### config.mk
export PLATFORM = ihp-sg13g2
export DESIGN_NAME = seq_divider_16x8
export DESIGN_NICKNAME = d
export VERILOG_FILES = /design/src/rtl/div_pkg.sv /design/src/rtl/div_step.sv /design/src/rtl/seq_divider_16x8.sv
export SDC_FILE = /design/constraint.sdc
export NUM_CORES = 1
export LEC_CHECK = 0
export BUFFER_PORTS_ARGS = -buffer_cell sg13g2_buf_2
export CAP_MARGIN = 20
export CELL_PAD_IN_SITES_DETAIL_PLACEMENT = 0
export CELL_PAD_IN_SITES_GLOBAL_PLACEMENT = 2
export CORE_ASPECT_RATIO = 1.1
export CORE_MARGIN = 17
export CORE_UTILIZATION = 40
export DETAILED_ROUTE_END_ITERATION = 8
export PLACE_DENSITY_LB_ADDON = 0.25
export SYNTH_ARGS = -nofsm -noshare
export SYNTH_HDL_FRONTEND = slang
export SYNTH_SLANG_ARGS = --single-unit
### constraint.sdc
create_clock -name clk_i -period 3.8 [get_ports clk_i]
set_input_delay 0 -clock clk_i [delete_from_list [all_inputs] [get_ports clk_i]]
set_output_delay 0 -clock clk_i [all_outputs]
set_load 0.02 [all_outputs]
### src/rtl/div_pkg.sv
// Shared definitions for the sequential restoring divider.
//   DW_DEFAULT  : default divisor/remainder width (dividend/quotient are twice this).
//   CNT_W       : bit-counter width for the default width.
//   div_state_t : controller states.
package div_pkg;

  localparam int unsigned DW_DEFAULT = 8;
  localparam int unsigned CNT_W      = $clog2(2 * DW_DEFAULT);

  typedef enum logic [1:0] {
    IDLE = 2'd0,
    CALC = 2'd1,
    DONE = 2'd2
  } div_state_t;

endpackage

### src/rtl/div_step.sv
// One restoring-division step, purely combinational.
// Ports:
//   rem_i     : partial remainder R (DW+1 bits; the MSB is always 0 between steps)
//   bit_i     : next dividend bit, MSB first
//   divisor_i : divisor
//   rem_o     : updated partial remainder
//   q_o       : quotient bit produced by this step
module div_step #(
  parameter int unsigned DW = 8
) (
  input  logic [DW:0]   rem_i,
  input  logic          bit_i,
  input  logic [DW-1:0] divisor_i,
  output logic [DW:0]   rem_o,
  output logic          q_o
);

  logic [DW:0] shifted;
  logic [DW:0] diff;

  // The incoming MSB is shifted out by construction, so it never matters.
  logic unused_rem_msb;
  assign unused_rem_msb = rem_i[DW];

  always_comb begin
    shifted = {rem_i[DW-1:0], bit_i};
    // DW+1-bit compare/subtract: shifted < 2*divisor, so this cannot overflow.
    diff    = shifted - {1'b0, divisor_i};
    q_o     = (shifted >= {1'b0, divisor_i});
    rem_o   = q_o ? diff : shifted;
  end

endmodule

### src/rtl/seq_divider_16x8.sv
// Sequential restoring divider, one quotient bit per clock behind a
// start/busy/done handshake. Divide-by-zero completes in one cycle with an
// all-ones quotient and the low dividend byte as remainder.
// Ports:
//   clk_i         : clock, rising edge
//   rst_i         : synchronous active-high reset
//   start_i       : request a division (sampled only when idle)
//   dividend_i    : numerator, 2*DW bits, captured on accept
//   divisor_i     : denominator, DW bits, captured on accept
//   busy_o        : high while computing or presenting the result
//   done_o        : one-cycle result-valid pulse
//   quotient_o    : quotient, held until the next result
//   remainder_o   : remainder, held until the next result
//   div_by_zero_o : divisor was zero, held like the results
module seq_divider_16x8
  import div_pkg::*;
#(
  parameter int unsigned DW = DW_DEFAULT
) (
  input  logic            clk_i,
  input  logic            rst_i,
  input  logic            start_i,
  input  logic [2*DW-1:0] dividend_i,
  input  logic [DW-1:0]   divisor_i,
  output logic            busy_o,
  output logic            done_o,
  output logic [2*DW-1:0] quotient_o,
  output logic [DW-1:0]   remainder_o,
  output logic            div_by_zero_o
);

  localparam int unsigned CntW = $clog2(2 * DW);
  localparam logic [CntW-1:0] CntLast = CntW'(2 * DW - 1);

  div_state_t      state_q, state_d;
  logic [CntW-1:0] cnt_q, cnt_d;
  // Holds the dividend; quotient bits enter at the LSB as dividend bits leave the MSB.
  logic [2*DW-1:0] shift_q, shift_d;
  logic [DW-1:0]   dvs_q, dvs_d;
  logic [DW:0]     rem_q, rem_d;
  logic [2*DW-1:0] quot_q, quot_d;
  logic [DW-1:0]   remd_q, remd_d;
  logic            dbz_q, dbz_d;

  logic [DW:0]     step_rem;
  logic            step_q;

  div_step #(
    .DW (DW)
  ) u_step (
    .rem_i     (rem_q),
    .bit_i     (shift_q[2*DW-1]),
    .divisor_i (dvs_q),
    .rem_o     (step_rem),
    .q_o       (step_q)
  );

  always_comb begin
    state_d = state_q;
    cnt_d   = cnt_q;
    shift_d = shift_q;
    dvs_d   = dvs_q;
    rem_d   = rem_q;
    quot_d  = quot_q;
    remd_d  = remd_q;
    dbz_d   = dbz_q;

    unique case (state_q)
      IDLE: begin
        if (start_i) begin
          shift_d = dividend_i;
          dvs_d   = divisor_i;
          rem_d   = '0;
          cnt_d   = CntLast;
          if (divisor_i == '0) begin
            state_d = DONE;
            quot_d  = '1;
            remd_d  = dividend_i[DW-1:0];
            dbz_d   = 1'b1;
          end else begin
            state_d = CALC;
          end
        end
      end
      CALC: begin
        shift_d = {shift_q[2*DW-2:0], step_q};
        rem_d   = step_rem;
        if (cnt_q == '0) begin
          // Results are loaded on the edge into DONE so they are valid with done_o.
          state_d = DONE;
          quot_d  = {shift_q[2*DW-2:0], step_q};
          remd_d  = step_rem[DW-1:0];
          dbz_d   = 1'b0;
        end else begin
          cnt_d = cnt_q - 1'b1;
        end
      end
      DONE: begin
        state_d = IDLE;
      end
      default: begin
        state_d = IDLE;
      end
    endcase
  end

  always_ff @(posedge clk_i) begin
    if (rst_i) begin
      state_q <= IDLE;
      cnt_q   <= '0;
      shift_q <= '0;
      dvs_q   <= '0;
      rem_q   <= '0;
      quot_q  <= '0;
      remd_q  <= '0;
      dbz_q   <= 1'b0;
    end else begin
      state_q <= state_d;
      cnt_q   <= cnt_d;
      shift_q <= shift_d;
      dvs_q   <= dvs_d;
      rem_q   <= rem_d;
      quot_q  <= quot_d;
      remd_q  <= remd_d;
      dbz_q   <= dbz_d;
    end
  end

  // All outputs come straight from registers.
  assign busy_o        = (state_q != IDLE);
  assign done_o        = (state_q == DONE);
  assign quotient_o    = quot_q;
  assign remainder_o   = remd_q;
  assign div_by_zero_o = dbz_q;

endmodule

==> results of run 1 <==
==> how the worst max path moves through the flow <==
stage | cells after the start | startpoint | to
2_1_floorplan | 9 | dvs_q[0] | remainder_o[1]
3_3_place_gp | 8 | dvs_q[0] | remainder_o[1]
3_5_place_dp | 8 | dvs_q[0] | remainder_o[1]
4_1_cts | 9 | dvs_q[0] | remainder_o[3]
5_1_grt | 9 | dvs_q[0] | remainder_o[3]
6_report | 9 | dvs_q[0] | remainder_o[3]
==> layout make-up <==
cell class	count	area, µm²	area share [%]
Multi-Input combinational cell	304	2736	34.75
Sequential cell	63	3086	39.20
Timing Repair Buffer	108	1125	14.29
Inverter	13	70.76	0.8988
Tie cell	63	457.2	5.808
Clock inverter	1	5.443	0.06914
Clock buffer	17	391.9	4.978
==> cells in the mapped netlist, drive strengths merged, types with 5 or more instances <==
cell and n:
dfrbpq 63, xnor2 5, nor2b 9, nor2 54, o21ai 26, a21oi 54, buf 22, nand2b 13
inv 13, a221oi 13, nor3 31, nand2 71
==> kinds of logic (layout without fill, tap and decap cells) <==
kind of cell,count (synthesis),after routing
mux,4,4
compound gates,94,94
other cells,1,63
xor+xnor,9,9
simple gates,197,197
buf+inv,35,139
flops,63,63
==> power by group through the flow <==
stage	Combinational [mW]	Clock (mW)	Sequential, mW
finish	0.263	0.501	0.999
detailed placement	0.247	0	1.01
global placement	0.246	0	1.01
global route	0.297	0.542	1.00
CTS	0.265	0.514	1.00
floorplan	0.160	0	1.01
==> stage by stage <==
step,total power [mW],hold WS (ns)
after global placement,1.253,0.1833
final,1.763,0.2258
after global routing,1.844,0.2107
after floorplan,1.174,0.1058
after CTS,1.779,0.2133
after detailed placement,1.255,0.1824
==> routing by layer <==
layer / part of all wire [%] / up-vias
Metal1: - / 1686
Metal2: 52 / 1353
Metal3: 46 / 41
Metal4: 2.1 / 2
Metal5: 0.099 / -
==> layout by cell type (no fill, tap or decap), types with 16 or more instances in the layout <==
| cell type | instances |
|---|---|
| nor3_1 | 30 |
| buf_1 | 28 |
| o21ai_1 | 26 |
| buf_2 | 53 |
| dfrbpq_1 | 63 |
| dlygate4sd3_1 | 27 |
| nor2_1 | 53 |
| tiehi | 63 |
| nand2_1 | 70 |
| a21oi_1 | 54 |
| buf_8 | 16 |
==> repair_timing <==
item | in CTS | in global routing
hold endpoints to repair | 36 | 0
hold buffers | 27 | 0
setup buffers | 0 | 0
==> worst max-delay path, delay by kind of cell, from the launching register on <==
kind | cells | cell delay (ns)
AOI/OAI and AO/OA | 4 | 0.90
and+or+nand+nor | 3 | 0.42
buffers and inverters | 1 | 0.41
DFF | 1 | 0.19
xor gates and xnor gates | 1 | 0.14
==> flip-flops by register name, indices dropped and copies added (netlist names) <==
register / cells
remainder_o: 8
state_q: 2
rem_q: 8
div_by_zero_o: 1
cnt_q: 4
quotient_o: 16
shift_q: 16
dvs_q: 8
==> flow_summary.ini, run 1 <==
[setup_path]
crit_top_cell = a221oi_1
crit_arrival_ns = 2.38
r2r_slack_ns = 1.63
r2r.worst_path.cells = 9
crit_type = flop to flop
cp-end-kind = flop
slowest_delay_ns = 0.41
critPathSlowestCell = dlygate4sd3_1
path_cells = nor2b_2, a221oi_1, o21ai_1, nand2_2, a221oi_1, nor3_1, xnor2_1, a221oi_1, dlygate4sd3_1
r2r-start = dvs_q[0]
rr_endpoint = remainder_o[3]
cp.required_ns = 4.01
path_max_fanout = 7
start_kind = flop

[synth]
syn_area_per_cell_um2 = 15.04
synth_xor_area_share_pct = 2.155
synth_mux_area_share_pct = 1.197
synth_cells = 403
synth_comb_area_leader = simple AND/OR/NAND/NOR gates
syn_area_mm2 = 0.006062
synth-seq-area-share_pct = 50.91
yosys.area_share.simple_pct = 26.52
synth_compound_area_share_pct = 15.26
synth_seq_cells = 63
post-synth-top-area-cell = dfrbpq_1
synthTopCellsByArea = dfrbpq_1 51%, nand2_1 8.4%, a21oi_1 8.1%, nor2_1 6.3%, nor3_1 4.5%
synth_ff_type = dfrbpq_1
synthDominantCellAreaShare_pct = 50.91
synth_warnings = 1
synth_cell_type_count = 27

[worst_hold_path]
hold_path.class = input pin to flop
min_from = rst_i
whs_path_depth = 3
hold_end = remainder_o[5]

[power_and_ir_drop]
irDropWorstVdd_uv = 2744
cellInternalPower_mw = 1.399
p_seq_share_pct = 56.7
p_comb_share_pct = 14.9
leakagePower_nw = 446.5
p_sw_share_pct = 20.59
clockPowerShare_pct = 28.4
power.density_mw_per_mm2 = 223.9
p_switching_mw = 0.3629

[sta]
finalSetupViolCount = 0
rsz0062_at_grt = false
drv_fanout = 1
fmax_ghz = 0.4604
tightest_slew_ns = 0.4181
fin_skew_ns = 0.003060
max-slew-margin-rel_pct = 83.33
period_share_pct = 57.16
fin_crit_ns = 2.172
drv_slew = 0
fin_tns_setup_ns = 0
hold_viol_final = 0
fin_ws_ns = 1.628

[floorplanning]
core_mm2 = 0.01455
top_level_ports = 54
start_util_pct = 41.66
die_height_um = 163.1
placementRows = 33
die_w_um = 151.4
dieArea_mm2 = 0.02469
taps = 0

[placement]
placed_area_mm2 = 0.007034
place_congestion = 0.5016
dp_cells = 524
hpwl_um = 9580
place_ws_ns = 2.043
port-buffer-count = 53

[grt]
grt-ovfl-total = 0
grtUsagemetal3_pct = 11.67
antenna_found_initial = 0
metal4_usage_pct = 0
grt-busiest-layer = Metal2
grt_max_degree = 17
grt_pass1_wl_um = 19870
grt_usage_pct = 7.037
grt_use_metal2_pct = 17.20
grt_pass1_vias = 3282

[detailed_routing]
viasPerCell = 5.417
num_vias = 3082
drt_wl_total_um = 12130
metal4_length_um = 260
drt-metal2-wl_um = 6312
drt_iter0_drc = 124
wl_per_cell_um = 21.31
drc = 0
first_pass_iters = 4
dr_wl_metal3_um = 5540
ant_nets = 0

[layout]
stdcell_area_mm2 = 0.007873
diodes = 0
drive_gt1_share_pct = 13.01
area_growth_pct = 29.87
instances_no_fill = 569
fillers = 880
nNetsFinal = 597
postLayoutCoreUtil_pct = 54.11

[clock_tree]
clock-sinks = 63
cts_tree = done
htree_levels = 4
clk_pin_slew_ns = 0.03
cts_buffers = 17
cts-root-buf = buf_4
clk_latency_ns = 0.32
cts.path.max_buffers = 2
ctsResizeCount = 0

[outcome]
violations = max-fanout violations
outcome = finished, violations left

[run]
drv_cap = 0
(Power assumes the default switching activity.)
==> run 2, diff against run 1 <==
--- a/config.mk
+++ b/config.mk
@@ -11,7 +11,7 @@
 export CELL_PAD_IN_SITES_GLOBAL_PLACEMENT = 2
 export CORE_ASPECT_RATIO = 1.1
 export CORE_MARGIN = 17
-export CORE_UTILIZATION = 40
+export CORE_UTILIZATION = 33
 export DETAILED_ROUTE_END_ITERATION = 8
 export PLACE_DENSITY_LB_ADDON = 0.25
 export SYNTH_ARGS = -nofsm -noshare
==> constraint.sdc (replaced) <==
create_clock -name clk_i -period 1.8 [get_ports clk_i]
set_input_delay 0 -clock clk_i [delete_from_list [all_inputs] [get_ports clk_i]]
set_output_delay 0 -clock clk_i [all_outputs]
set_load 0.02 [all_outputs]
==> flow_summary.ini, run 2 (synthesis results as in run 1) <==
[grt]
grt_max_degree = 17
grt-ovfl-total = 0
antenna_found_initial = 0
grt_usage_pct = 6.437
grt_pass1_vias = 3262
grt_pass1_wl_um = 20750

[floorplanning]
taps = 0
die_height_um = 176.2
top_level_ports = 54
start_util_pct = 33.69
die_w_um = 163.2
dieArea_mm2 = 0.02875
placementRows = 37
core_mm2 = 0.01799

[detailed_routing]
drc = 0
metal4_length_um = 163
drt_iter0_drc = 139
dr_wl_metal3_um = 5367
wl_per_cell_um = 22.76
ant_nets = 0
drt-metal2-wl_um = 7474
first_pass_iters = 4
drt_wl_total_um = 13020
viasPerCell = 5.481
num_vias = 3135

[power_and_ir_drop]
cellInternalPower_mw = 3.620
clockPowerShare_pct = 40.8
irDropWorstVdd_uv = 8935
finalPower_mw = 4.529
power.density_mw_per_mm2 = 548.6
p_seq_share_pct = 46.6
p_comb_share_pct = 12.6
leakagePower_nw = 656.6
p_switching_mw = 0.9083
p_sw_share_pct = 20.06

[sta]
fin_crit_ns = 1.623
tightest_slew_ns = 0.3982
drv_slew = 0
finalSetupViolCount = 0
max-slew-margin-rel_pct = 84.12
fin_ws_ns = 0.1766
rsz0062_at_grt = false
fin_tns_setup_ns = 0
fin_skew_ns = 0.009976
hold_viol_final = 0
drv_fanout = 1
period_share_pct = 90.19
fmax_ghz = 0.6160
whs_ns = 0.2503

[layout]
layout_common_cells = 70 x nand2_1, 63 x dfrbpq_1, 63 x tiehi, 55 x buf_2, 54 x a21oi_1
drive_gt1_share_pct = 13.29
final_common_cell = nand2_1
diodes = 0
postLayoutCoreUtil_pct = 45.89
area_growth_pct = 36.19
nNetsFinal = 600

[clock_tree]
cts.path.max_buffers = 2
clk_latency_ns = 0.30
htree_levels = 4
cts-root-buf = buf_8
clk_pin_slew_ns = 0.03
ctsResizeCount = 0
cts_buffers = 17
cts_tree = done
clock-sinks = 63

[setup_path]
path_max_fanout = 7
cp.required_ns = 1.95
crit_arrival_ns = 1.77
cp-end-kind = flop
start_kind = flop
critPathSlowestCell = o21ai_1
path_cells = nor2b_2, a221oi_1, o21ai_1, nand2_2, a221oi_1, buf_1, nor3_1, xnor2_1, a221oi_1
slowest_delay_ns = 0.22
crit_top_cell = a221oi_1
crit_type = flop to flop

[placement]
port-buffer-count = 53
place_ws_ns = 0.1767
place_congestion = 0.4906
hpwl_um = 10220

[worst_hold_path]
hold_path.class = input pin to flop

[run]
drv_cap = 0

[outcome]
violations = max-fanout violations
outcome = finished, violations left
-- run 2: layer usage --
| layer | vias up | share of wire (%) | track usage [%] |
|---|---|---|---|
| Metal2 | 1386 | 57 | 16.95 |
| Metal1 | 1695 | - | - |
| Metal4 | 2 | 1.3 | 0 |
| Metal5 | - | 0.11 | 0 |
| Metal3 | 52 | 41 | 9.585 |
-- run 2: through the flow --
stage,cell area (µm²),cells
after floorplan,6512,465
after global placement,7060,527
after detailed placement,7060,527
final,8256,572
after global routing,8256,572
after CTS,8239,571
-- run 2: final timing paths --
kind                   from        endpoint  slack (ns)  depth (start not counted)
max                dvs_q[0]  remainder_o[2]        0.18                          9
min                   rst_i      shift_q[1]        0.25                          3
max reg2reg        dvs_q[0]  remainder_o[2]        0.18                          9
min reg2reg  remainder_o[5]  remainder_o[5]        0.31                          2
-- run 2: repair_timing --
| item | in CTS | in global routing |
|---|---|---|
| setup buffers | 0 | 0 |
| hold buffers | 26 | 1 |
| endpoints found under the hold margin | 30 | 1 |
-- run 2: cell type report --
| cell class | count | area (µm²) |
|---|---|---|
| Fill cell | 1084 | 9736 |
| Sequential cell | 63 | 3086 |
| Multi-Input combinational cell | 304 | 2736 |
| Timing Repair Buffer | 111 | 1150 |
| Clock buffer | 17 | 749.3 |
| Tie cell | 63 | 457.2 |
| Inverter | 13 | 70.76 |
| Clock inverter | 1 | 5.443 |
-- run 2: critical path, delay by kind of cell (launching register included) --
| kind | cells | cell delay [ns] |
|---|---|---|
| AO/OA/AOI/OAI | 4 | 0.65 |
| XOR/XNOR | 1 | 0.13 |
| buffers and inverters | 1 | 0.18 |
| flip-flops | 1 | 0.19 |
| AND/OR/NAND/NOR | 3 | 0.34 |
-- run 2: power groups by stage --
| stage | sequential (mW) | clock (mW) | combinational, mW |
|---|---|---|---|
| 2_1_floorplan | 2.14 | 0 | 0.338 |
| 3_3_place_gp | 2.13 | 0 | 0.533 |
| 3_5_place_dp | 2.13 | 0 | 0.535 |
| 4_1_cts | 2.11 | 1.88 | 0.573 |
| 5_1_grt | 2.12 | 1.94 | 0.641 |
| 6_report | 2.11 | 1.85 | 0.569 |
==> run 3, diff against run 2 <==
==> constraint.sdc (replaced) <==
create_clock -name clk_i -period 1.3 [get_ports clk_i]
set_input_delay 0 -clock clk_i [delete_from_list [all_inputs] [get_ports clk_i]]
set_output_delay 0 -clock clk_i [all_outputs]
set_load 0.1 [all_outputs]
==> flow_summary.ini, run 3 (synthesis results as in run 1) <==
[clock_tree]
cts-root-buf = buf_8
clk_latency_ns = 0.29
cts_tree = done
clk_pin_slew_ns = 0.03
htree_levels = 4
clock-sinks = 63
cts.path.max_buffers = 2
cts_buffers = 17

[detailed_routing]
ant_nets = 0
num_vias = 3256
first_pass_iters = 4
viasPerCell = 5.235
wl_per_cell_um = 22.47
drc = 0
drt_iter0_drc = 128
drt_wl_total_um = 13980

[setup_path]
cp-end-kind = flop
cp.required_ns = 1.46
critPathSlowestCell = a221oi_1
critPathTopFamily = compound AO/OA/AOI/OAI gates
slowest_delay_ns = 0.22
crit_type = flop to flop
path_max_fanout = 7
start_kind = flop
path_cells = nor2b_2, a221oi_1, o21ai_1, nand2_2, a221oi_1, buf_8, nor3_2, xnor2_1, buf_1, o21ai_1
path_buf_inv = 2
crit_arrival_ns = 1.61

[floorplanning]
core_mm2 = 0.01799
die_height_um = 176.2
die_w_um = 163.2
top_level_ports = 54
dieArea_mm2 = 0.02875
start_util_pct = 33.69
placementRows = 37
taps = 0

[run]
drv_cap = 0

[worst_hold_path]
hold_path.class = input pin to flop

[grt]
antenna_found_initial = 0
grt_pass1_wl_um = 22280
grt-ovfl-total = 0
grt_usage_pct = 6.957
grt_max_degree = 17
grt_pass1_vias = 3444

[sta]
drv_fanout = 1
max-slew-margin-rel_pct = 91.16
whs_ns = 0.03520
rsz0062_at_grt = true
fin_skew_ns = 0.005258
drv_slew = 0
fin_crit_ns = 1.454
fmax_ghz = 0.6876
fin_ws_ns = -0.1542
tightest_slew_ns = 0.2218
period_share_pct = 111.9
fin_tns_setup_ns = -2.222
finalSetupViolCount = 18
hold_viol_final = 0

[layout]
nNetsFinal = 650
drive_gt1_share_pct = 18.01
fillers = 1089
final_common_cell = nand2_1
postLayoutCoreUtil_pct = 49.03
area_growth_pct = 45.53
layout_common_cells = 70 x nand2_1, 66 x buf_2, 63 x tiehi, 61 x buf_1, 60 x dfrbpq_1
diodes = 0

[power_and_ir_drop]
power.density_mw_per_mm2 = 755.9
finalPower_mw = 6.668
leakagePower_nw = 624.7
irDropWorstVdd_uv = 9152

[outcome]
violations = max-fanout violations, negative setup slack
outcome = finished, violations left

[placement]
port-buffer-count = 53
hpwl_um = 10940
place_congestion = 0.4974
place_ws_ns = -0.1500
[run 3: cell types whose count changed in the layout (fill, tap and decap cells not counted), moves of 4 or more]
cell	delta
buf_1	+32
buf_2	+11
buf_8	+6
nor2_1	-5
nor2_2	+5
nor3_1	-4
nor3_2	+4
[run 3: repair_timing]
action	in CTS	in global routing
pin swaps	7	14
hold buffers	26	0
hold endpoints to repair	29	0
cloned	0	0
setup buffers	5	5
setup endpoints to repair	18	29
gates resized for setup	7	18
[run 3: per-stage QoR]
step / std cells / area (µm²)
6_report: 622 / 8822
5_1_grt: 622 / 8822
4_1_cts: 618 / 8718
3_5_place_dp: 569 / 7466
3_3_place_gp: 569 / 7466
2_1_floorplan: 465 / 6516
[run 3: tightest hold or removal path, cell delays in order]
cell	delay, ns
buf_2	0.06
nor4_2	0.05
nand2_1	0.04
a21oi_1	0.06
nor2_1	0.05
[run 3: layer usage]
metal / wire, µm / global-route usage (%)
Metal3: 5621 / 10.15
Metal5: 0 / 0
Metal4: 92 / 0
Metal2: 8266 / 18.59
[run 3: path summary, 6_finish.rpt]
path | start | cells after the start | slack, ns | end
setup / recovery | dvs_q[0] | 10 | -0.15 | rem_q[1]
hold / removal | divisor_i[5] | 5 | 0.04 | state_q[0]
setup reg to reg | dvs_q[0] | 10 | -0.15 | rem_q[1]
hold reg to reg | quotient_o[7] | 2 | 0.30 | quotient_o[7]
[run 3: final cells by class]
type / count / area [µm²] / area share [%]
Clock inverter: 1 / 5.443 / 0.06170
Sequential cell: 63 / 3092 / 35.05
Tie cell: 63 / 457.2 / 5.183
Inverter: 13 / 70.76 / 0.8021
Timing Repair Buffer: 161 / 1637 / 18.55
Clock buffer: 17 / 749.3 / 8.494
Multi-Input combinational cell: 304 / 2811 / 31.86
[run 3: where the power goes]
part           switching (mW)  internal [mW]
registers              0.0722           2.85
logic                   0.745          0.442
clock network           0.723           1.84
total                    1.54           5.13
